===== src/rtl/cmd_ring_parser_if.sv =====
// ---------------------------------------------------------------------------
// cmd_ring_parser_if
//   Groups the two handshakes of the command ring parser:
//     - ring queue show-ahead read port : q_empty, q_dout, q_pop
//     - dispatch beat port (valid/ready): cmd_valid, cmd_ready, cmd_data,
//                                         cmd_first, cmd_last
//   master : the parser (pops the queue, drives beats)
//   slave  : the environment (queue + downstream dispatch unit)
// ---------------------------------------------------------------------------
interface cmd_ring_parser_if;
  logic        q_empty;
  logic [63:0] q_dout;
  logic        q_pop;
  logic        cmd_valid;
  logic        cmd_ready;
  logic [63:0] cmd_data;
  logic        cmd_first;
  logic        cmd_last;

  modport master (
    input  q_empty, q_dout, cmd_ready,
    output q_pop, cmd_valid, cmd_data, cmd_first, cmd_last
  );

  modport slave (
    output q_empty, q_dout, cmd_ready,
    input  q_pop, cmd_valid, cmd_data, cmd_first, cmd_last
  );
endinterface


===== src/rtl/cmd_ring_parser.sv =====
// ---------------------------------------------------------------------------
// cmd_ring_parser
//   Pops 64-bit words from the command ring queue and frames them into
//   header/payload commands for the dispatch unit. Header word layout:
//   [63:56] opcode, [55:48] payload count N, [47:0] operand.
//   NOP commands are dropped with their payload; FENCE blocks parsing until
//   the downstream reports idle; oversize headers are discarded with an
//   err_len pulse.
//
// Ports:
//   clk, rst_n   clock, synchronous active-low reset
//   bus          queue read port + output beat port (see cmd_ring_parser_if)
//   ds_idle      downstream has drained all issued commands
//   err_len      one-cycle pulse: header N > MAX_PAYLOAD
//   busy         parser mid-command / fenced, or a beat is pending
//   cmds_issued  headers accepted downstream (wraps)
// ---------------------------------------------------------------------------
module cmd_ring_parser #(
  parameter int          MAX_PAYLOAD = 32,
  parameter logic [7:0]  NOP_OP      = 8'h00,
  parameter logic [7:0]  FENCE_OP    = 8'hFF,
  parameter int          CNT_W       = 32
) (
  input  logic                 clk,
  input  logic                 rst_n,
  cmd_ring_parser_if.master    bus,
  input  logic                 ds_idle,
  output logic                 err_len,
  output logic                 busy,
  output logic [CNT_W-1:0]     cmds_issued
);

  typedef enum logic [1:0] {
    ST_HDR   = 2'd0,
    ST_PAY   = 2'd1,
    ST_DROP  = 2'd2,
    ST_FENCE = 2'd3
  } state_e;

  localparam logic [7:0] MAX_N = 8'(MAX_PAYLOAD);

  state_e             state_q, state_d;
  logic [7:0]         remaining_q, remaining_d;
  logic               cmd_valid_q, cmd_valid_d;
  logic [63:0]        cmd_data_q, cmd_data_d;
  logic               cmd_first_q, cmd_first_d;
  logic               cmd_last_q, cmd_last_d;
  logic               err_len_q, err_len_d;
  logic [CNT_W-1:0]   cmds_issued_q, cmds_issued_d;

  logic               slot_free;
  logic               pop;
  logic               load;
  logic               load_first;
  logic               load_last;
  logic [7:0]         hdr_op;
  logic [7:0]         hdr_n;

  assign hdr_op    = bus.q_dout[63:56];
  assign hdr_n     = bus.q_dout[55:48];
  // The output register can take a new beat if it is empty or being drained.
  assign slot_free = !cmd_valid_q || bus.cmd_ready;

  always_comb begin
    // NOTE: every signal written here gets a default first, otherwise a path
    // that skips the assignment would infer a latch.
    state_d       = state_q;
    remaining_d   = remaining_q;
    pop           = 1'b0;
    load          = 1'b0;
    load_first    = 1'b0;
    load_last     = 1'b0;
    err_len_d     = 1'b0;

    unique case (state_q)
      ST_HDR: begin
        if (!bus.q_empty) begin
          if (hdr_op == FENCE_OP) begin
            // FENCE carries no payload; its N field is ignored.
            pop     = 1'b1;
            state_d = ST_FENCE;
          end else if (hdr_n > MAX_N) begin
            // Discard the bad header; the next word is taken as a header.
            pop       = 1'b1;
            err_len_d = 1'b1;
          end else if (hdr_op == NOP_OP) begin
            // NOP never occupies the output slot, so it pops unconditionally.
            pop         = 1'b1;
            remaining_d = hdr_n;
            if (hdr_n != 8'd0) state_d = ST_DROP;
          end else if (slot_free) begin
            pop        = 1'b1;
            load       = 1'b1;
            load_first = 1'b1;
            load_last  = (hdr_n == 8'd0);
            if (hdr_n != 8'd0) begin
              remaining_d = hdr_n;
              state_d     = ST_PAY;
            end
          end
        end
      end

      ST_PAY: begin
        if (remaining_q == 8'd0) begin
          state_d = ST_HDR;
        end else if (!bus.q_empty && slot_free) begin
          pop         = 1'b1;
          load        = 1'b1;
          load_last   = (remaining_q == 8'd1);
          remaining_d = remaining_q - 8'd1;
          if (remaining_q == 8'd1) state_d = ST_HDR;
        end
      end

      ST_DROP: begin
        if (remaining_q == 8'd0) begin
          state_d = ST_HDR;
        end else if (!bus.q_empty) begin
          pop         = 1'b1;
          remaining_d = remaining_q - 8'd1;
          if (remaining_q == 8'd1) state_d = ST_HDR;
        end
      end

      ST_FENCE: begin
        // Wait until everything issued (including our own pending beat) is gone.
        if (ds_idle && !cmd_valid_q) state_d = ST_HDR;
      end

      default: state_d = ST_HDR;
    endcase

    // Output register: load a new beat, else drop the accepted one, else hold.
    cmd_valid_d = cmd_valid_q;
    cmd_data_d  = cmd_data_q;
    cmd_first_d = cmd_first_q;
    cmd_last_d  = cmd_last_q;
    if (load) begin
      cmd_valid_d = 1'b1;
      cmd_data_d  = bus.q_dout;
      cmd_first_d = load_first;
      cmd_last_d  = load_last;
    end else if (bus.cmd_ready) begin
      cmd_valid_d = 1'b0;
    end

    cmds_issued_d = cmds_issued_q;
    if (cmd_valid_q && bus.cmd_ready && cmd_first_q)
      cmds_issued_d = cmds_issued_q + CNT_W'(1);
  end

  // NOTE: sequential state uses non-blocking assignments only, so every flop
  // samples the pre-edge value of every other flop.
  always_ff @(posedge clk) begin
    if (!rst_n) begin
      state_q       <= ST_HDR;
      remaining_q   <= 8'd0;
      cmd_valid_q   <= 1'b0;
      cmd_data_q    <= 64'd0;
      cmd_first_q   <= 1'b0;
      cmd_last_q    <= 1'b0;
      err_len_q     <= 1'b0;
      cmds_issued_q <= '0;
    end else begin
      state_q       <= state_d;
      remaining_q   <= remaining_d;
      cmd_valid_q   <= cmd_valid_d;
      cmd_data_q    <= cmd_data_d;
      cmd_first_q   <= cmd_first_d;
      cmd_last_q    <= cmd_last_d;
      err_len_q     <= err_len_d;
      cmds_issued_q <= cmds_issued_d;
    end
  end

  // Gate with rst_n so no word is consumed while the parser is held in reset.
  assign bus.q_pop     = pop && rst_n;
  assign bus.cmd_valid = cmd_valid_q;
  assign bus.cmd_data  = cmd_data_q;
  assign bus.cmd_first = cmd_first_q;
  assign bus.cmd_last  = cmd_last_q;
  assign err_len       = err_len_q;
  assign busy          = (state_q != ST_HDR) || cmd_valid_q;
  assign cmds_issued   = cmds_issued_q;

endmodule


===== src/flat_wrapper.sv =====
// flat-port wrapper written by rule: the top's interface ports become plain ports
module cmd_ring_parser_flat 
#(
  parameter int          MAX_PAYLOAD = 32,
  parameter logic [7:0]  NOP_OP      = 8'h00,
  parameter logic [7:0]  FENCE_OP    = 8'hFF,
  parameter int          CNT_W       = 32
)
  (clk, rst_n, ds_idle, err_len, busy, cmds_issued, bus_q_empty, bus_q_dout, bus_cmd_ready, bus_q_pop, bus_cmd_valid, bus_cmd_data, bus_cmd_first, bus_cmd_last);
  cmd_ring_parser_if bus_i ();
  input  logic clk;
  input  logic rst_n;
  input  logic ds_idle;
  output logic err_len;
  output logic busy;
  output logic [CNT_W-1:0] cmds_issued;
  input wire logic [$bits(bus_i.q_empty)-1:0] bus_q_empty;
  input wire logic [$bits(bus_i.q_dout)-1:0] bus_q_dout;
  input wire logic [$bits(bus_i.cmd_ready)-1:0] bus_cmd_ready;
  output wire logic [$bits(bus_i.q_pop)-1:0] bus_q_pop;
  output wire logic [$bits(bus_i.cmd_valid)-1:0] bus_cmd_valid;
  output wire logic [$bits(bus_i.cmd_data)-1:0] bus_cmd_data;
  output wire logic [$bits(bus_i.cmd_first)-1:0] bus_cmd_first;
  output wire logic [$bits(bus_i.cmd_last)-1:0] bus_cmd_last;
  assign bus_i.q_empty = bus_q_empty;
  assign bus_i.q_dout = bus_q_dout;
  assign bus_i.cmd_ready = bus_cmd_ready;
  assign bus_q_pop = bus_i.q_pop;
  assign bus_cmd_valid = bus_i.cmd_valid;
  assign bus_cmd_data = bus_i.cmd_data;
  assign bus_cmd_first = bus_i.cmd_first;
  assign bus_cmd_last = bus_i.cmd_last;
  cmd_ring_parser #(.MAX_PAYLOAD(MAX_PAYLOAD), .NOP_OP(NOP_OP), .FENCE_OP(FENCE_OP), .CNT_W(CNT_W)) u_core (.clk(clk), .rst_n(rst_n), .bus(bus_i), .ds_idle(ds_idle), .err_len(err_len), .busy(busy), .cmds_issued(cmds_issued));
endmodule

===== config.mk =====
export PLATFORM = asap7
export DESIGN_NAME = cmd_ring_parser_flat
export DESIGN_NICKNAME = d
export VERILOG_FILES = /design/src/rtl/cmd_ring_parser_if.sv /design/src/rtl/cmd_ring_parser.sv /design/src/flat_wrapper.sv
export SDC_FILE = /design/constraint.sdc
export NUM_CORES = 1
export LEC_CHECK = 0
export CAP_MARGIN = 10
export CORE_ASPECT_RATIO = 0.7
export CORE_MARGIN = 2.5
export CORE_UTILIZATION = 45
export CORNER = WC
export DETAILED_ROUTE_END_ITERATION = 7
export DONT_BUFFER_PORTS = 1
export GPL_TIMING_DRIVEN = 0
export PLACE_DENSITY = 0.67
export SKIP_CTS_REPAIR_TIMING = 1
export SYNTH_ARGS = -nofsm -noshare
export SYNTH_HDL_FRONTEND = slang
export SYNTH_SLANG_ARGS = --single-unit

===== constraint.sdc =====
# times in ps, capacitances in fF
create_clock -name clk -period 950 [get_ports clk]
set_input_delay 95 -clock clk [delete_from_list [all_inputs] [get_ports clk]]
set_output_delay 95 -clock clk [all_outputs]
set_load 2 [all_outputs]

===== asap7_excerpts/config.mk =====
# Some lines of asap7/config.mk
# The design's config.mk overrides what is set with ?=.
export DONT_USE_CELLS          = *x1p*_ASAP7* *xp*_ASAP7*
export DONT_USE_CELLS          += SDF* ICG*
export IO_PLACER_H             ?= M4
export IO_PLACER_V             ?= M5
export MIN_ROUTING_LAYER       ?= M2
export MIN_CLK_ROUTING_LAYER   ?= M4
export MAX_ROUTING_LAYER       ?= M7

===== asap7_excerpts/tech.lef =====
# Some lines of asap7/lef/asap7_tech_1x_201209.lef
LAYER M1
  TYPE ROUTING ;
  DIRECTION VERTICAL ;
  PITCH 0.036 ;
  WIDTH 0.018 ;
END M1
LAYER M2
  TYPE ROUTING ;
  DIRECTION HORIZONTAL ;
  WIDTH 0.018 ;
  PITCH 0.045 0.036 ;
END M2
LAYER M3
  TYPE ROUTING ;
  DIRECTION VERTICAL ;
  PITCH 0.036 ;
  WIDTH 0.018 ;
END M3
LAYER M4
  TYPE ROUTING ;
  DIRECTION HORIZONTAL ;
  PITCH 0.048 ;
  WIDTH 0.024 ;
END M4
LAYER M5
  TYPE ROUTING ;
  DIRECTION VERTICAL ;
  PITCH 0.048 ;
  WIDTH 0.024 ;
END M5
LAYER M6
  TYPE ROUTING ;
  DIRECTION HORIZONTAL ;
  PITCH 0.064 ;
  WIDTH 0.032 ;
END M6
LAYER M7
  TYPE ROUTING ;
  DIRECTION VERTICAL ;
  PITCH 0.064 ;
  WIDTH 0.032 ;
  TYPE ROUTING ;
  DIRECTION VERTICAL ;
END M7
# Some lines of asap7/lef/asap7sc7p5t_28_R_1x_220121a.lef
SITE asap7sc7p5t
  CLASS CORE ;
  SIZE 0.054 BY 0.270 ;
END asap7sc7p5t

===== asap7_excerpts/setRC.tcl =====
# Some lines of asap7/setRC.tcl
# kohm/um and fF/um, for estimates until the routed wires are extracted.
set_layer_rc -layer M2 -resistance 4.62311E-02 -capacitance 1.84542E-01
set_layer_rc -layer M3 -resistance 3.63251E-02 -capacitance 1.53955E-01
set_layer_rc -layer M4 -resistance 2.03083E-02 -capacitance 1.89434E-01
set_layer_rc -layer M5 -resistance 1.93005E-02 -capacitance 1.71593E-01
set_layer_rc -layer M6 -resistance 1.18619E-02 -capacitance 1.76146E-01
set_layer_rc -layer M7 -resistance 1.25311E-02 -capacitance 1.47030E-01
set_wire_rc -signal -resistance 3.23151E-02 -capacitance 1.73323E-01
set_wire_rc -clock -resistance 5.13971E-02 -capacitance 1.44549E-01

===== asap7_excerpts/cells.lib =====
/* An excerpt, not the whole library; the values are those that the flow read. Cells: for some kinds
   of gate, the type with the most instances after synthesis of run 1. Some cells of the worst setup
   path after synthesis of run 1 are included. Some of that path's arcs have their delay table, with
   only the index points near the path's slews and loads. The other tables are samples, cut to their
   first index points. Units and nominal conditions, the same in each file, are given once. Other
   cells, attributes and tables are omitted. */
/* asap7/lib/NLDM/asap7sc7p5t_AO_RVT_SS_nldm_211120.lib.gz */
library (asap7sc7p5t_AO_RVT_SS_nldm_211120) {
  delay_model : table_lookup;
  capacitive_load_unit (1,ff);
  leakage_power_unit : "1pW";
  time_unit : "1ps";
  voltage_unit : "1V";
  input_threshold_pct_fall : 50;
  input_threshold_pct_rise : 50;
  nom_temperature : 100;
  nom_voltage : 0.63;
  output_threshold_pct_fall : 50;
  output_threshold_pct_rise : 50;
  slew_lower_threshold_pct_fall : 10;
  slew_lower_threshold_pct_rise : 10;
  slew_upper_threshold_pct_fall : 90;
  slew_upper_threshold_pct_rise : 90;
  operating_conditions (PVT_0P63V_100C) {
    process : 1;
    temperature : 100;
    voltage : 0.63;
  }
  power_lut_template (power_template_7x7_x1) {
    variable_1 : input_transition_time;
    variable_2 : total_output_net_capacitance;
  }
  cell (AO21x1_ASAP7_75t_R) {
    area : 0.08748;
    leakage_power () {
      value : 1595.57;
    }
    pin (Y) {
      direction : output;
      function : "(A1 * A2) + (B)";
      internal_power () {
        related_pin : "B";
        when : "(!A1 * !A2)";
        rise_power (power_template_7x7_x1) {
          index_1 ("5, 10");
          index_2 ("0.72, 1.44, 2.88");
          values ( \
            "0.0825674, 0.085276, 0.087346", \
            "0.0801757, 0.0829891, 0.0852547" \
          );
        }
      }
    }
    pin (A1) {
      direction : input;
      capacitance : 0.514506;
      rise_capacitance : 0.514506;
      fall_capacitance : 0.50706;
    }
    pin (A2) {
      direction : input;
      capacitance : 0.528252;
      rise_capacitance : 0.528014;
      fall_capacitance : 0.528252;
    }
    pin (B) {
      direction : input;
      capacitance : 0.529141;
      rise_capacitance : 0.525341;
      fall_capacitance : 0.529141;
    }
  }
}
/* asap7/lib/NLDM/asap7sc7p5t_INVBUF_RVT_SS_nldm_220122.lib.gz */
library (asap7sc7p5t_INVBUF_RVT_SS_nldm_211120) {
  lu_table_template (delay_template_7x7_x1) {
    variable_1 : input_net_transition;
    variable_2 : total_output_net_capacitance;
  }
  cell (BUFx3_ASAP7_75t_R) {
    area : 0.08748;
    pin (Y) {
      direction : output;
      function : "A";
      timing () {
        related_pin : "A";
        timing_sense : positive_unate;
        timing_type : combinational;
        cell_rise (delay_template_7x7_x1) {
          index_1 ("20, 40, 80");
          index_2 ("2.88, 5.76");
          values ( \
            "30.8771, 37.5719", \
            "37.6256, 44.2903", \
            "47.4832, 54.324" \
          );
        }
      }
    }
    pin (A) {
      direction : input;
      capacitance : 0.587707;
      rise_capacitance : 0.587656;
      fall_capacitance : 0.587707;
    }
  }
  cell (INVx1_ASAP7_75t_R) {
    area : 0.04374;
    leakage_power () {
      value : 707.158;
    }
    pin (Y) {
      direction : output;
      function : "!A";
    }
    pin (A) {
      direction : input;
      capacitance : 0.578766;
      rise_capacitance : 0.578766;
      fall_capacitance : 0.578112;
    }
  }
}
/* asap7/lib/NLDM/asap7sc7p5t_OA_RVT_SS_nldm_211120.lib.gz */
library (asap7sc7p5t_OA_RVT_SS_nldm_211120) {
  lu_table_template (delay_template_7x7_x1) {
    variable_1 : input_net_transition;
    variable_2 : total_output_net_capacitance;
  }
  cell (OA21x2_ASAP7_75t_R) {
    area : 0.10206;
    pin (Y) {
      direction : output;
      function : "(A1 * B) + (A2 * B)";
      timing () {
        related_pin : "A2";
        timing_sense : positive_unate;
        timing_type : combinational;
        cell_fall (delay_template_7x7_x1) {
          index_1 ("20, 40");
          index_2 ("1.44, 2.88, 5.76");
          values ( \
            "40.2472, 45.5464, 54.2292", \
            "46.4492, 51.7218, 60.1648" \
          );
        }
      }
    }
    pin (A1) {
      direction : input;
      capacitance : 0.513005;
      rise_capacitance : 0.508331;
      fall_capacitance : 0.513005;
    }
    pin (A2) {
      direction : input;
      capacitance : 0.542924;
      rise_capacitance : 0.542924;
      fall_capacitance : 0.542145;
    }
    pin (B) {
      direction : input;
      capacitance : 0.531608;
      rise_capacitance : 0.531608;
      fall_capacitance : 0.525547;
    }
  }
}
/* asap7/lib/NLDM/asap7sc7p5t_SEQ_RVT_SS_nldm_220123.lib */
library (asap7sc7p5t_SEQ_RVT_SS_nldm_220123) {
  power_lut_template (passive_power_template_7x1) {
    variable_1 : input_transition_time;
  }
  cell (DFFHQNx1_ASAP7_75t_R) {
    area : 0.2916;
    leakage_power () {
      value : 3148.24;
    }
    pin (QN) {
      direction : output;
      function : "IQN";
    }
    pin (CLK) {
      direction : input;
      capacitance : 0.446638;
      rise_capacitance : 0.446567;
      fall_capacitance : 0.446638;
      internal_power () {
        when : "(!D * !QN)";
        fall_power (passive_power_template_7x1) {
          index_1 ("5, 10, 20");
          values ( \
            "0.451302, 0.449199, 0.445102" \
          );
        }
      }
    }
    pin (D) {
      direction : input;
      capacitance : 0.524726;
      rise_capacitance : 0.524726;
      fall_capacitance : 0.518657;
    }
    ff (IQN,IQNN) {
      clocked_on : "CLK";
      next_state : "!D";
    }
  }
}
/* asap7/lib/NLDM/asap7sc7p5t_SIMPLE_RVT_SS_nldm_211120.lib.gz */
library (asap7sc7p5t_SIMPLE_RVT_SS_nldm_211120) {
  lu_table_template (delay_template_7x7_x1) {
    variable_1 : input_net_transition;
    variable_2 : total_output_net_capacitance;
  }
  cell (NAND2x1_ASAP7_75t_R) {
    area : 0.08748;
    pin (Y) {
      direction : output;
      function : "(!A) + (!B)";
      timing () {
        related_pin : "B";
        timing_sense : negative_unate;
        timing_type : combinational;
        cell_rise (delay_template_7x7_x1) {
          index_1 ("40, 80, 160");
          index_2 ("0.72, 1.44");
          values ( \
            "23.1055, 29.3877", \
            "30.7731, 39.3122", \
            "41.2719, 53.0757" \
          );
        }
      }
    }
    pin (A) {
      direction : input;
      capacitance : 0.924899;
      rise_capacitance : 0.924899;
      fall_capacitance : 0.89242;
    }
    pin (B) {
      direction : input;
      capacitance : 0.924444;
      rise_capacitance : 0.924352;
      fall_capacitance : 0.924444;
    }
  }
  cell (OR4x1_ASAP7_75t_R) {
    area : 0.10206;
    pin (Y) {
      direction : output;
      function : "(A) + (B) + (C) + (D)";
      timing () {
        related_pin : "D";
        timing_sense : positive_unate;
        timing_type : combinational;
        cell_fall (delay_template_7x7_x1) {
          index_1 ("5, 10");
          index_2 ("1.44, 2.88, 5.76");
          values ( \
            "63.1783, 73.3117, 90.016", \
            "64.2198, 74.318, 91.0416" \
          );
        }
      }
    }
    pin (A) {
      direction : input;
      capacitance : 0.553988;
      rise_capacitance : 0.553988;
      fall_capacitance : 0.55117;
    }
    pin (B) {
      direction : input;
      capacitance : 0.50988;
      rise_capacitance : 0.503481;
      fall_capacitance : 0.50988;
    }
    pin (C) {
      direction : input;
      capacitance : 0.505853;
      rise_capacitance : 0.497947;
      fall_capacitance : 0.505853;
    }
    pin (D) {
      direction : input;
      capacitance : 0.524946;
      rise_capacitance : 0.515291;
      fall_capacitance : 0.524946;
    }
  }
}

== Word level (Yosys, flattened, before mapping) ==
Cells that the tools add are included.

* $add $sub $neg: 2
* $lt $le $gt $ge: 1
* Equality and inequality tests: 21
* Muxes and demuxes: 52
* Bitwise logic cells: 2
* Reductions and logical operators: 20

{| class="wikitable"
|+ Operators by type and width
! cell !! count
|-
| 2-to-1 mux 8 bit || 10
|-
| adder 32 x 1 -> 32 bit, second input constant || 1
|-
| 2-to-1 mux 2 bit || 13
|-
| zero test 8 bit || 3
|-
| 2-to-1 mux 1 bit || 24
|-
| one-hot mux 8 bit (3 select lines) || 1
|-
| != test 2 bit, second input constant || 6
|-
| AND reduction 10 bit || 1
|-
| != test 3 x 1 -> 1 bit, second input constant || 3
|-
| equality test 8 x 1 -> 1 bit, second input constant || 1
|-
| equality test 8 bit, second input constant || 1
|-
| greater-than comparator 8 x 6 -> 1 bit, second input constant || 1
|-
| one-hot mux 2 bit (4 select lines) || 1
|-
| AND reduction 8 bit || 1
|-
| nonzero test 8 bit || 1
|-
| subtractor 8 x 1 -> 8 bit, second input constant || 1
|-
| != test 3 x 2 -> 1 bit, second input constant || 2
|-
| logical AND 1 bit || 5
|-
| equality test 2 bit, second input constant || 2
|-
| != test 2 x 1 -> 1 bit, second input constant || 2
|-
| != test 4 x 1 -> 1 bit, second input constant || 1
|-
| != test 4 x 3 -> 1 bit, second input constant || 1
|-
| != test 4 bit, second input constant || 1
|-
| one-hot mux 1 bit (2 select lines) || 2
|-
| other kinds (9) || 13
|}

* Bits in registers: 110
* Bits of input ports: 69
* Output and inout port bits: 102
* Word-level logic and storage cells: 106

== Logic depth before layout (Yosys ltp) ==
Gate-level depths: netlist of run 1.

* Depth in word-level cells: 9
* Depth in mapped cells: 9
* Mapped depth without buffers: 5

== Least setup slack after synthesis of run 1 ==
Ideal clock, no wire load.

* Kind: input -> register
* Start point: input port bus_q_dout[55]
* End point: register u_core.cmd_data_q[11], in the netlist u_core.bus.cmd_data[11]
* Library setup time: 27.6 ps
* Data arrival time: 484.3 ps
* Data required time: 922.4 ps
* Setup slack: 438.1 ps
* Cell stages on the path: 8
* Path buffers: 3
* Path through: OR4x1 -> OA21x2 -> OR5x1 -> NAND2x1 -> BUFx3 -> BUFx3 -> OA211x2 -> BUFx2

* Word-level cells in the longest chain between the ends: 5

{| class="wikitable"
|+ Ends and longest elaborated chain
! what !! RTL line !! RTL
|-
| start: declaration || flat_wrapper.sv:18 || <nowiki>input wire logic [$bits(bus_i.q_dout)-1:0] bus_q_dout;</nowiki>
|-
| greater-than comparator 8 x 6 -> 1 bit || cmd_ring_parser.sv:82 || <nowiki>end else if (hdr_n > MAX_N) begin</nowiki>
|-
| 2-to-1 mux 1 bit || cmd_ring_parser.sv:82 ||
|-
| 2-to-1 mux 1 bit || cmd_ring_parser.sv:78 || <nowiki>if (hdr_op == FENCE_OP) begin</nowiki>
|-
| 2-to-1 mux 1 bit || cmd_ring_parser.sv:77 || <nowiki>if (!bus.q_empty) begin</nowiki>
|-
| one-hot mux 1 bit (2 select lines) || cmd_ring_parser.sv:75 || <nowiki>unique case (state_q)</nowiki>
|-
| end signal: assignment || cmd_ring_parser.sv:169 || <nowiki>cmd_data_q <= cmd_data_d;</nowiki>
|-
| end: declaration || cmd_ring_parser.sv:45 || <nowiki>logic [63:0] cmd_data_q, cmd_data_d;</nowiki>
|}

Every way passes these cells.
A chain may end at the register's enable or synchronous reset.

== Worst setup path after layout of run 1 ==
* Start point: register u_core.remaining_q[2]
* End point: output port bus_q_pop

* Word-level cells in the longest chain between the ends: 4
* Elaborated cells between the ends (all ways): 5
* Classes of those cells: mux (3); reduce/logical (2)

{| class="wikitable"
|+ Ends and longest elaborated chain
! what !! RTL line !! RTL
|-
| start: declaration || cmd_ring_parser.sv:43 || <nowiki>logic [7:0] remaining_q, remaining_d;</nowiki>
|-
| start signal: assignment || cmd_ring_parser.sv:167 || <nowiki>remaining_q <= remaining_d;</nowiki>
|-
| zero test 8 bit (*) || cmd_ring_parser.sv:105, cmd_ring_parser.sv:117 ||
|-
| 2-to-1 mux 1 bit (on tied branches) || cmd_ring_parser.sv:117, cmd_ring_parser.sv:105 ||
|-
| one-hot mux 1 bit (3 select lines) (*) || cmd_ring_parser.sv:75 ||
|-
| logical AND 1 bit (*) || cmd_ring_parser.sv:178 || <nowiki>assign bus.q_pop = pop && rst_n;</nowiki>
|-
| end: declaration || flat_wrapper.sv:20 || <nowiki>output wire logic [$bits(bus_i.q_pop)-1:0] bus_q_pop;</nowiki>
|}

Every way passes the cells marked *; elsewhere a longest branch is shown, timed or not.

== Use of the excerpt's cells after synthesis of run 1 ==
{| class="wikitable"
|+ Cells by type
! cell type !! count !! area of all instances (um^2)
|-
| INVx1 || 114 || 4.986
|-
| DFFHQNx1 || 110 || 32.076
|-
| AO21x1 || 74 || 6.474
|-
| BUFx3 || 38 || 3.324
|-
| OR4x1 || 13 || 1.327
|-
| OA21x2 || 11 || 1.123
|-
| NAND2x1 || 10 || 0.875
|-
| other types (25) || 318 || 33.053
|-
| total || 688 || 83.237
|}

== Slew, load and delay along the worst setup path after synthesis of run 1 ==
Ideal clock, no wire load.

* Kind: input -> register
* Arrival at the input port: 95.0 ps

{| class="wikitable"
|+ Arcs
! cell type !! timing arc !! edges !! input transition (ps) !! fanout !! load capacitance (fF) !! arc delay (ps) !! arrival at the output (ps)
|-
| OR4x1 || D->Y || fall->fall || 0.0 || 2 || 1.70 || 63.9 || 158.9
|-
| OA21x2 || A2->Y || fall->fall || 32.6 || 6 || 4.02 || 52.8 || 211.8
|-
| OR5x1 || D->Y || fall->fall || 30.6 || 5 || 3.56 || 96.9 || 308.7
|-
| NAND2x1 || B->Y || fall->rise || 55.5 || 2 || 1.09 || 29.8 || 338.5
|-
| BUFx3 || A->Y || rise->rise || 33.3 || 10 || 5.35 || 41.1 || 379.5
|-
| BUFx3 || A->Y || rise->rise || 31.8 || 10 || 4.81 || 39.3 || 418.9
|-
| OA211x2 || A2->Y || rise->rise || 29.3 || 1 || 0.51 || 40.3 || 459.1
|-
| BUFx2 || A->Y || rise->rise || 16.3 || 1 || 0.52 || 25.2 || 484.3
|}

* Data arrival time: 484.3 ps
* Data required time: 922.4 ps
* Setup slack: 438.1 ps

==> impl_results.md, run 1 <==
* Status: finished clean
* Pwr dens at 3772 nW/um2
* Int Pwr at 222.0 uW
* Clk sinks at 110
* Post-synth net total at 757
* Die Ht at 16.38 um
* Vias in the first global route at 5380
* Syn_area_per_cell at 0.1210 um2
* Starting Density at 46.41%
* ANT cells at 0
* Core Region at 179.3 um2
* Sw frac at 33.06%
* Slowest CP cell: DFFHQNx1
* Total global-route track usage at 7.091%
* YS warnings at 1
* # DRC at 0
* Synth cell count leaders: 114 x INVx1, 110 x DFFHQNx1, 74 x AO21x1, 70 x OA211x2, 67 x BUFx2
* Detailed Route WL at 2.144 mm
* Worst Tran Pin Value at 191.2 ps
* Synth Instances at 688
* CTS buffer count at 9
* Flop pwr share at 44.4%
* Mapped Area at 83.24 um2
* Switching power at 110.2 uW
* Clk_skew at 8.978 ps
* I/O Buffers at 0
* Crit path largest cell delay at 113 ps
* Util after Layout at 49.29%
* Seq/Total Area, Yosys at 38.54%
* Synthesis-stage register bit count at 110
* Router iterations before antenna repair at 4
* Die W at 21.26 um
* IO Pins at 171
* VDD IR max at 2.053 mV
* Yosys cell types at 32
* WP data arrival at 557 ps
* Async set or reset register ratio after synthesis at 0%
* GPL Wtd Cong at 0.5491
* Crit end category: primary output
* Critical path type: reg2out
* LEAKAGE at 1239 nW
* Cell with the most instances after synthesis: INVx1
* TritonCTS clock tree: done
* Cells along the critical path: AND3x2, AND4x1, OR5x1, BUFx3, BUFx2, INVx1, OA21x2
* Unrepaired setup endpoints after global routing: no
* Tmin final at 652.5 ps
* Final TNS setup at 0 ps
* Rows at 41
* First-pass GRT wire length at 3.089 mm
* Vias per cell at 7.703
* Clock share of power at 20.6%
* DR iter-0 viols at 121
* Vias at 6062
* Reg clk slew, reported paths at 55 ps
* H-tree Lvls at 3
* Ratio of cells with drive above 1 in the final layout at 37.73%
* ANT nets after route at 0
* Fin crit share at 68.68%
* DR WL/cell at 2.724 um
* Critical path's top delay family: simple AND/OR/NAND/NOR gates
* Placed Area at 85.63 um2
* Max_cap viols at 0
* Die area at 348.1 um2
* Design Area, Final at 88.40 um2
* Clock Path Buffers at 2
* Congestion Overflow GR at 0
* Final Hold Vio Count at 0
* Top-area cell type share of the netlist area at 38.54%
* Data required, critical path at 855 ps
* Hold Path Class: in2reg
* Largest net degree at the start of global routing at 22
* Slew Limit Fails at 0
* Buf/Inv on CP at 3
* Most area-consuming cells after synthesis: DFFHQNx1 39%, OA211x2 9.8%, AO21x1 7.8%
* Area growth syn-to-layout at 6.201%
* Post-synth top flop: DFFHQNx1
* # setup viols final at 0
* Buffer type at the clock tree root: BUFx4
* Comb power frac at 35.0%
* Max FO, Critical Path at 10
* Hpwl dp at 1.746 mm
* Fmax at 1533 MHz
* Slew HR at 40.24%
* Worst setup SP type: register
* Nets at 769
* Leading area contributor after synthesis: DFFHQNx1
* Worst skew pair latency at 103 ps
## logic make-up (layout without fill, tap and decap cells)
family	after synthesis	in the layout	synth area share (%)
DFF	110	110	38.54
AOI/OAI and AO/OA	193	193	25.43
buffers and inverters	223	240	16.55
xor gates and xnor gates	14	14	2.697
and+or+nand+nor	148	148	16.78
## sequential cells by signal (all words and copies together), names as in the netlist
signal                count
u_core.bus.cmd_data      64
u_core.remaining_q        8
u_core.state_q            2
u_core.err_len            1
u_core.cmds_issued       32
u_core.bus.cmd_valid      1
u_core.bus.cmd_first      1
u_core.bus.cmd_last       1
## final timing paths
kind | startpoint | end | slack, ps | cells past startpoint
worst min-delay path | bus_cmd_ready | u_core.cmds_issued[0]$_SDFFE_PN0P_ | 16 | 2
worst min register to register | u_core.remaining_q[7]$_SDFFE_PN0P_ | u_core.remaining_q[7]$_SDFFE_PN0P_ | 97 | 1
worst max register to register | u_core.remaining_q[2]$_SDFFE_PN0P_ | u_core.bus.cmd_data[43]$_SDFFE_PN0P_ | 379 | 9
worst max-delay path | u_core.remaining_q[2]$_SDFFE_PN0P_ | bus_q_pop | 298 | 7
## metal layers
metal / GRT usage (%) / wire, um / up-vias
M1: - / - / 2293
M2: 15.18 / 792 / 3193
M3: 11.83 / 834 / 435
M4: 4.595 / 307 / 141
M5: 3.637 / 209 / 0
M6: 0 / 0 / 0
M7: 0 / 0 / -
## through the flow
stage,worst slack [ps],total power [mW],instances,hold slack [ps]
2_1_floorplan,438.1,0.2554,688,92.50
3_3_place_gp,393.4,0.2684,770,96.73
3_5_place_dp,392.3,0.2701,770,97.17
4_1_cts,295.1,0.3354,786,-10.95
5_1_grt,268.9,0.3451,787,6.886
6_report,297.5,0.3334,787,15.73
## placed cells by master (no fill, tap or decap), drive strengths merged
| master | n |
|---|---|
| OR3 | 25 |
| OR2 | 16 |
| OAI22 | 1 |
| XNOR2 | 13 |
| XOR2 | 1 |
| OAI21 | 14 |
| AOI211 | 3 |
| AND2 | 23 |
| AO221 | 2 |
| AOI221 | 3 |
| AO33 | 1 |
| CKINVDC | 3 |
| OR4 | 13 |
| NOR3 | 4 |
| OR5 | 10 |
| AO31 | 1 |
| OA31 | 3 |
| AND4 | 8 |
| BUF | 120 |
| AND3 | 22 |
| NAND2 | 10 |
| INV | 117 |
| OA211 | 70 |
| OA21 | 11 |
| AND5 | 4 |
| DFFHQN | 110 |
| AOI21 | 7 |
| AO21 | 74 |
| AO32 | 3 |
| NOR2 | 13 |
## power by group through the flow
stage | registers [mW] | logic (mW) | clock network, mW
floorplan | 0.152 | 0.103 | 0
global placement | 0.153 | 0.115 | 0
detailed placement | 0.153 | 0.117 | 0
CTS | 0.148 | 0.117 | 0.0700
global route | 0.149 | 0.124 | 0.0725
finish | 0.148 | 0.117 | 0.0688
## area by class of cell
type / count / area [um2]
inverters: 114 / 4.986
well taps: 82 / 2.391
plain buffers: 109 / 8.792
clock inverters: 6 / 1.341
flip-flops and latches: 110 / 32.08
fillers: 909 / 90.94
clock buffers: 10 / 1.356
multi-input cells: 355 / 37.38
repair buffers: 1 / 0.07290
Note: power is estimated with default switching activity, not from simulation.
==> run 2, diff against run 1 <==
clock period = 670 ps   (was 950 ps; I/O delays follow)
==> run 2 against run 1 <==
Effect of this change:
- wire length increased by 0.98%
- setup slack got worse by 250 ps
- core utilization increased by 0.20 points
- global-route usage unchanged
- die area unchanged
- design area increased by 0.41%
- sequential power increased by 42%
- register-to-register slack got worse by 280 ps
- critical path type unchanged
- largest cell class unchanged
==> impl_results.md, run 2 (synthesized netlist as in run 1, its figures left out) <==
* Crit path largest cell delay at 113 ps (about the same)
* Worst setup SP type: register
* Hpwl dp at 1.746 mm (unchanged)
* Data required, critical path at 603 ps (-252 ps)
* Max reg flops at 64 (unchanged)
* Reg clk slew, reported paths at 55 ps (about the same)
* Commonest cells after routing, fill and taps aside: 114 x INVx1, 110 x DFFHQNx1, 74 x AO21x1
* Status: finished clean
* Max_cap viols at 0 (unchanged)
* ANT nets after route at 0 (unchanged)
* Leading cell type in the layout, fill and taps excluded: INVx1
* Nets at 774 (+0.65%)
* # setup viols final at 0 (unchanged)
* Final Hold Vio Count at 0 (unchanged)
* Vias in the first global route at 5380 (unchanged)
* GPL Wtd Cong at 0.5491 (unchanged)
* Buffer type at the clock tree root: BUFx4
* H-tree Lvls at 3 (unchanged)
* Critical path's top delay family: simple AND/OR/NAND/NOR gates
* Worst Tran Pin Value at 190.7 ps (-0.5761 ps)
* # DRC at 0 (unchanged)
* Flop pwr share at 44.4% (about the same)
* WP data arrival at 555 ps (-2 ps)
* Switching power at 156.1 uW (+42%)
* I/O Buffers at 0 (unchanged)
* Fmax at 1607 MHz
* M4 wire length at 295 um (-3.9%)
* Slowest CP cell: DFFHQNx1
* Final TNS setup at 0 ps (unchanged)
* Tmin final at 622.2 ps
* Cells along the critical path: AND3x2, AND4x1, OR5x1, BUFx3, BUFx2, INVx1, OA21x2
* Critical path type: reg2out
* DR WL/cell at 2.734 um (+0.34%)
* Max FO, Critical Path at 10 (unchanged)
* Buf/Inv on CP at 3 (unchanged)
* TritonCTS clock tree: done
* Vias per cell at 7.712 (+0.12%)
* Int Pwr at 315.0 uW (+42%)
* Rows at 41 (unchanged)
* Clk sinks at 110 (unchanged)
* Worst skew pair latency at 104 ps (about the same)
* DR iter-0 viols at 107 (-12%)
* CTS buffer count at 9 (unchanged)
* IO Pins at 171 (unchanged)
* Slew Limit Fails at 0 (unchanged)
* Detailed Route WL at 2.165 mm (+0.98%)
* Die W at 21.26 um (unchanged)
* Area growth syn-to-layout at 6.639%
* Setup WS pre-CTS at 117.5 ps (-274.8 ps)
* Finished Layout Cells at 792 (+0.64%)
* Clock share of power at 20.6% (about the same)
* Hold Path Class: in2reg
* Worst setup margin at 47.85 ps (-249.7 ps)
* Clock Path Buffers at 2 (unchanged)
* Fin crit share at 92.86%
* Pwr dens at 5322 nW/um2 (+41%)
* Placed insts at 770 (unchanged)
* Router iterations before antenna repair at 4 (unchanged)
* Crit end category: primary output
* LEAKAGE at 1243 nW (+0.38%)
* Clk_skew at 9.157 ps (+0.1792 ps)
* ANT cells at 0 (unchanged)
* First-pass GRT wire length at 3.089 mm (unchanged)
* Starting Density at 46.41% (unchanged)
* VDD IR max at 2.912 mV (+42%)
* M2 WL at 811 um (+2.4%)
* Core Region at 179.3 um2 (unchanged)
* Die area at 348.1 um2 (unchanged)
* WL M3 at 857 um (+2.8%)
* Total global-route track usage at 7.091% (unchanged)
* Slew HR at 40.42% (+0.18 points)
* FF-to-FF setup slack at 101 ps (-278 ps)
* Congestion Overflow GR at 0 (unchanged)
* Unrepaired setup endpoints after global routing: no
* Vias at 6108 (+0.76%)
* Ratio of cells with drive above 1 in the final layout at 38.17% (+0.44 points)
* Largest net degree at the start of global routing at 22 (unchanged)
* Die Ht at 16.38 um (unchanged)
* Sw frac at 33.05% (about the same)
* Comb power frac at 35.0% (about the same)
==> run 2: cell types whose count changed in the layout (fill, tap and decap cells not counted) <==
cell	previous run	this run
BUFx2	68	73
==> run 2: layout make-up <==
| type | count | area [um2] |
|---|---|---|
| Clock inverter | 6 | 1.341 |
| Multi-Input combinational cell | 355 | 37.38 |
| Fill cell | 911 | 90.57 |
| Buffer | 109 | 8.792 |
| Tap cell | 82 | 2.391 |
| Clock buffer | 10 | 1.356 |
| Sequential cell | 110 | 32.08 |
| Timing Repair Buffer | 6 | 0.4374 |
| Inverter | 114 | 4.986 |
==> run 2: power groups by stage <==
| stage | Combinational (mW) | Clock [mW] | Sequential, mW |
|---|---|---|---|
| 5_1_grt | 0.175 | 0.103 | 0.211 |
| 3_3_place_gp | 0.163 | 0 | 0.217 |
| 6_report | 0.165 | 0.0974 | 0.210 |
| 2_1_floorplan | 0.146 | 0 | 0.216 |
| 4_1_cts | 0.166 | 0.0992 | 0.210 |
| 3_5_place_dp | 0.166 | 0 | 0.217 |
==> run 2: routing by layer <==
metal  vias up  track usage [%]  part of all wire (%)
M1        2303                -                     -
M7           -                0                     0
M2        3236            15.18                    37
M4         140            4.595                    14
M5           0            3.637                   9.3
M3         429            11.83                    40
M6           0                0                     0
==> run 2: worst reg2reg max path, stage by stage, from the launching register on <==
cell and delay [ps]:
DFFHQNx1 113, AND3x2 70, AND4x1 69, OR5x1 44, BUFx3 36, BUFx2 53
BUFx2 63, AO21x1 38, OA211x2 39, BUFx3 24
==> run 2: final timing paths <==
| kind | start | end | depth (start not counted) |
|---|---|---|---|
| max | u_core.remaining_q[2]$_SDFFE_PN0P_ | bus_q_pop | 7 |
| min | bus_cmd_ready | u_core.bus.cmd_valid$_SDFFE_PN0P_ | 2 |
| min reg2reg | u_core.remaining_q[7]$_SDFFE_PN0P_ | u_core.remaining_q[7]$_SDFFE_PN0P_ | 1 |
| max reg2reg | u_core.remaining_q[2]$_SDFFE_PN0P_ | u_core.bus.cmd_data[43]$_SDFFE_PN0P_ | 9 |
==> run 2: per-stage QoR <==
stage | util [%] | total power, mW | hold WS (ps) | cell area [um2]
after CTS | 49.25 | 0.4751 | -38.95 | 88.33
final | 49.50 | 0.4724 | 8.691 | 88.76
after detailed placement | 47.75 | 0.3825 | 84.10 | 85.63
after floorplan | - | 0.3616 | 78.85 | 83.24
after global routing | 49.50 | 0.4894 | 1.284 | 88.76
after global placement | 47.75 | 0.3801 | 83.51 | 85.63
==> run 3, diff against run 2 <==
CTS_BUF_LIST = BUFx8_ASAP7_75t_R BUFx16f_ASAP7_75t_R   (was unset)
==> run 3 against run 2 <==
Effect of this change:
- die area did not move
- via count rose by 0.20%
- core utilization rose by 0.098 points
- non-clock buffer count fell by 5
- hold slack improved by 5.1 ps
- setup slack improved by 25 ps
- power rose by 3.1%
- maximum frequency rose by 4.2%
- design area rose by 0.20%
- global-route usage barely moved
- first-iteration DRC count did not move
==> impl_results.md, run 3 (synthesized netlist as in run 1, its figures left out) <==
* Status: finished clean
* Clock Path Buffers at 2 (unchanged)
* Area growth syn-to-layout at 6.849%
* Detailed Route WL at 2.150 mm (-0.69%)
* Tot Pwr at 487.1 uW (+3.1%)
* Flop pwr share at 43.2% (-1.2 points)
* Ratio of cells with drive above 1 in the final layout at 37.73% (-0.44 points)
* LEAKAGE at 1251 nW (+0.59%)
* Starting Density at 46.41% (unchanged)
* DR iter-0 viols at 107 (unchanged)
* Core Region at 179.3 um2 (unchanged)
* Congestion Overflow GR at 0 (unchanged)
* Pwr dens at 5477 nW/um2 (+2.9%)
* Leading cell type in the layout, fill and taps excluded: INVx1
* Critical path type: reg2out
* Slew HR at 40.04% (-0.38 points)
* Tmin final at 596.8 ps (-25.35 ps)
* VDD IR max at 3.110 mV (+6.8%)
* Vias per cell at 7.776 (+0.83%)
* Util after Layout at 49.59% (+0.098 points)
* Buffer type at the clock tree root: BUFx8
* CTS buffer count at 9 (unchanged)
* Fmax at 1676 MHz (+4.2%)
* First-pass GRT wire length at 3.092 mm (about the same)
* Max reg flops at 64 (unchanged)
* WP data arrival at 530 ps (-25 ps)
* Vias at 6120 (+0.20%)
* Max_cap viols at 0 (unchanged)
* Worst Tran Pin Value at 191.9 ps (+1.207 ps)
* # DRC at 0 (unchanged)
* Vias in the first global route at 5373 (-0.13%)
* Max FO, Critical Path at 10 (unchanged)
* Die area at 348.1 um2 (unchanged)
* Commonest cells after routing, fill and taps aside: 114 x INVx1, 110 x DFFHQNx1, 74 x AO21x1
* Data required, critical path at 603 ps (about the same)
* H-tree Lvls at 3 (unchanged)
* Worst setup SP type: register
* I/O Buffers at 0 (unchanged)
* Switching power at 157.6 uW (+0.98%)
* Clock share of power at 22.9% (+2.3 points)
* Total global-route track usage at 7.069% (-0.021 points)
* Unrepaired setup endpoints after global routing: no
* Worst skew pair latency at 84 ps (-20 ps)
* Fin crit share at 89.08% (-3.8 points)
* Placed Area at 85.63 um2 (unchanged)
* Reg clk slew, reported paths at 33 ps (-22 ps)
* DR WL/cell at 2.732 um (about the same)
* Final Hold Vio Count at 0 (unchanged)
* GPL Wtd Cong at 0.5491 (unchanged)
* Comb power frac at 33.9% (-1.1 points)
* Hpwl dp at 1.746 mm (unchanged)
* Final TNS setup at 0 ps (unchanged)
* ANT nets after route at 0 (unchanged)
* Rows at 41 (unchanged)
* IO Pins at 171 (unchanged)
* Int Pwr at 328.2 uW (+4.2%)
* Slew Limit Fails at 0 (unchanged)
* ANT cells at 0 (unchanged)
* Design Area, Final at 88.94 um2 (+0.20%)
* # setup viols final at 0 (unchanged)
* Die Ht at 16.38 um (unchanged)
* Die W at 21.26 um (unchanged)
* Nets at 769 (-0.65%)
* Router iterations before antenna repair at 4 (unchanged)
* Clk_skew at 7.775 ps (-1.382 ps)
* Sw frac at 32.36% (-0.68 points)
* Largest net degree at the start of global routing at 22 (unchanged)
* Clk sinks at 110 (unchanged)
* Hold Path Class: in2reg
* TritonCTS clock tree: done
* Crit end category: primary output
[run 3: final timing paths]
| check | slack (ps) | from | end | cells past startpoint |
|---|---|---|---|---|
| max | 73 | u_core.remaining_q[2]$_SDFFE_PN0P_ | bus_q_pop | 7 |
| min reg2reg | 98 | u_core.remaining_q[7]$_SDFFE_PN0P_ | u_core.remaining_q[7]$_SDFFE_PN0P_ | 1 |
| max reg2reg | 109 | u_core.remaining_q[2]$_SDFFE_PN0P_ | u_core.bus.cmd_data[43]$_SDFFE_PN0P_ | 9 |
| min | 14 | bus_cmd_ready | u_core.cmds_issued[0]$_SDFFE_PN0P_ | 2 |
[run 3: final cells by class]
class / instances / area (um2)
buffer: 109 / 8.792
sequential: 110 / 32.08
tap: 82 / 2.391
inverter: 114 / 4.986
multi-input combinational: 355 / 37.38
fill: 908 / 90.40
clock buffer: 10 / 1.895
clock inverter: 6 / 1.341
timing repair buffer: 1 / 0.07290
[run 3: power groups by stage]
stage,Clock [mW],Combinational (mW),Sequential [mW]
after floorplan,0,0.146,0.216
after global placement,0,0.163,0.217
after detailed placement,0,0.166,0.217
after CTS,0.113,0.166,0.211
after global routing,0.117,0.175,0.212
final,0.111,0.165,0.210
[run 3: per-stage QoR]
stage | hold slack [ps] | instances | setup WS [ps]
finish | 13.80 | 787 | 73.20
global route | 9.863 | 787 | 47.15
CTS | -9.489 | 786 | 72.71
detailed placement | 84.10 | 770 | 117.5
global placement | 83.51 | 770 | 122.4
floorplan | 78.85 | 688 | 167.9
[run 3: worst max-delay path, stage by stage (launching register included)]
cell and delay (ps):
DFFHQNx1 105, AND3x2 69, AND4x1 69, OR5x1 44, BUFx3 36, BUFx2 54
INVx1 20, OA21x2 46
[run 3: per-layer routing]
layer | global-route usage (%) | vias up | wire, um
M2 | 15.19 | 3239 | 795
M6 | 0 | 0 | 0
M1 | - | 2293 | -
M4 | 4.275 | 142 | 296
M7 | 0 | - | 0
M3 | 11.79 | 446 | 845
M5 | 3.892 | 0 | 213
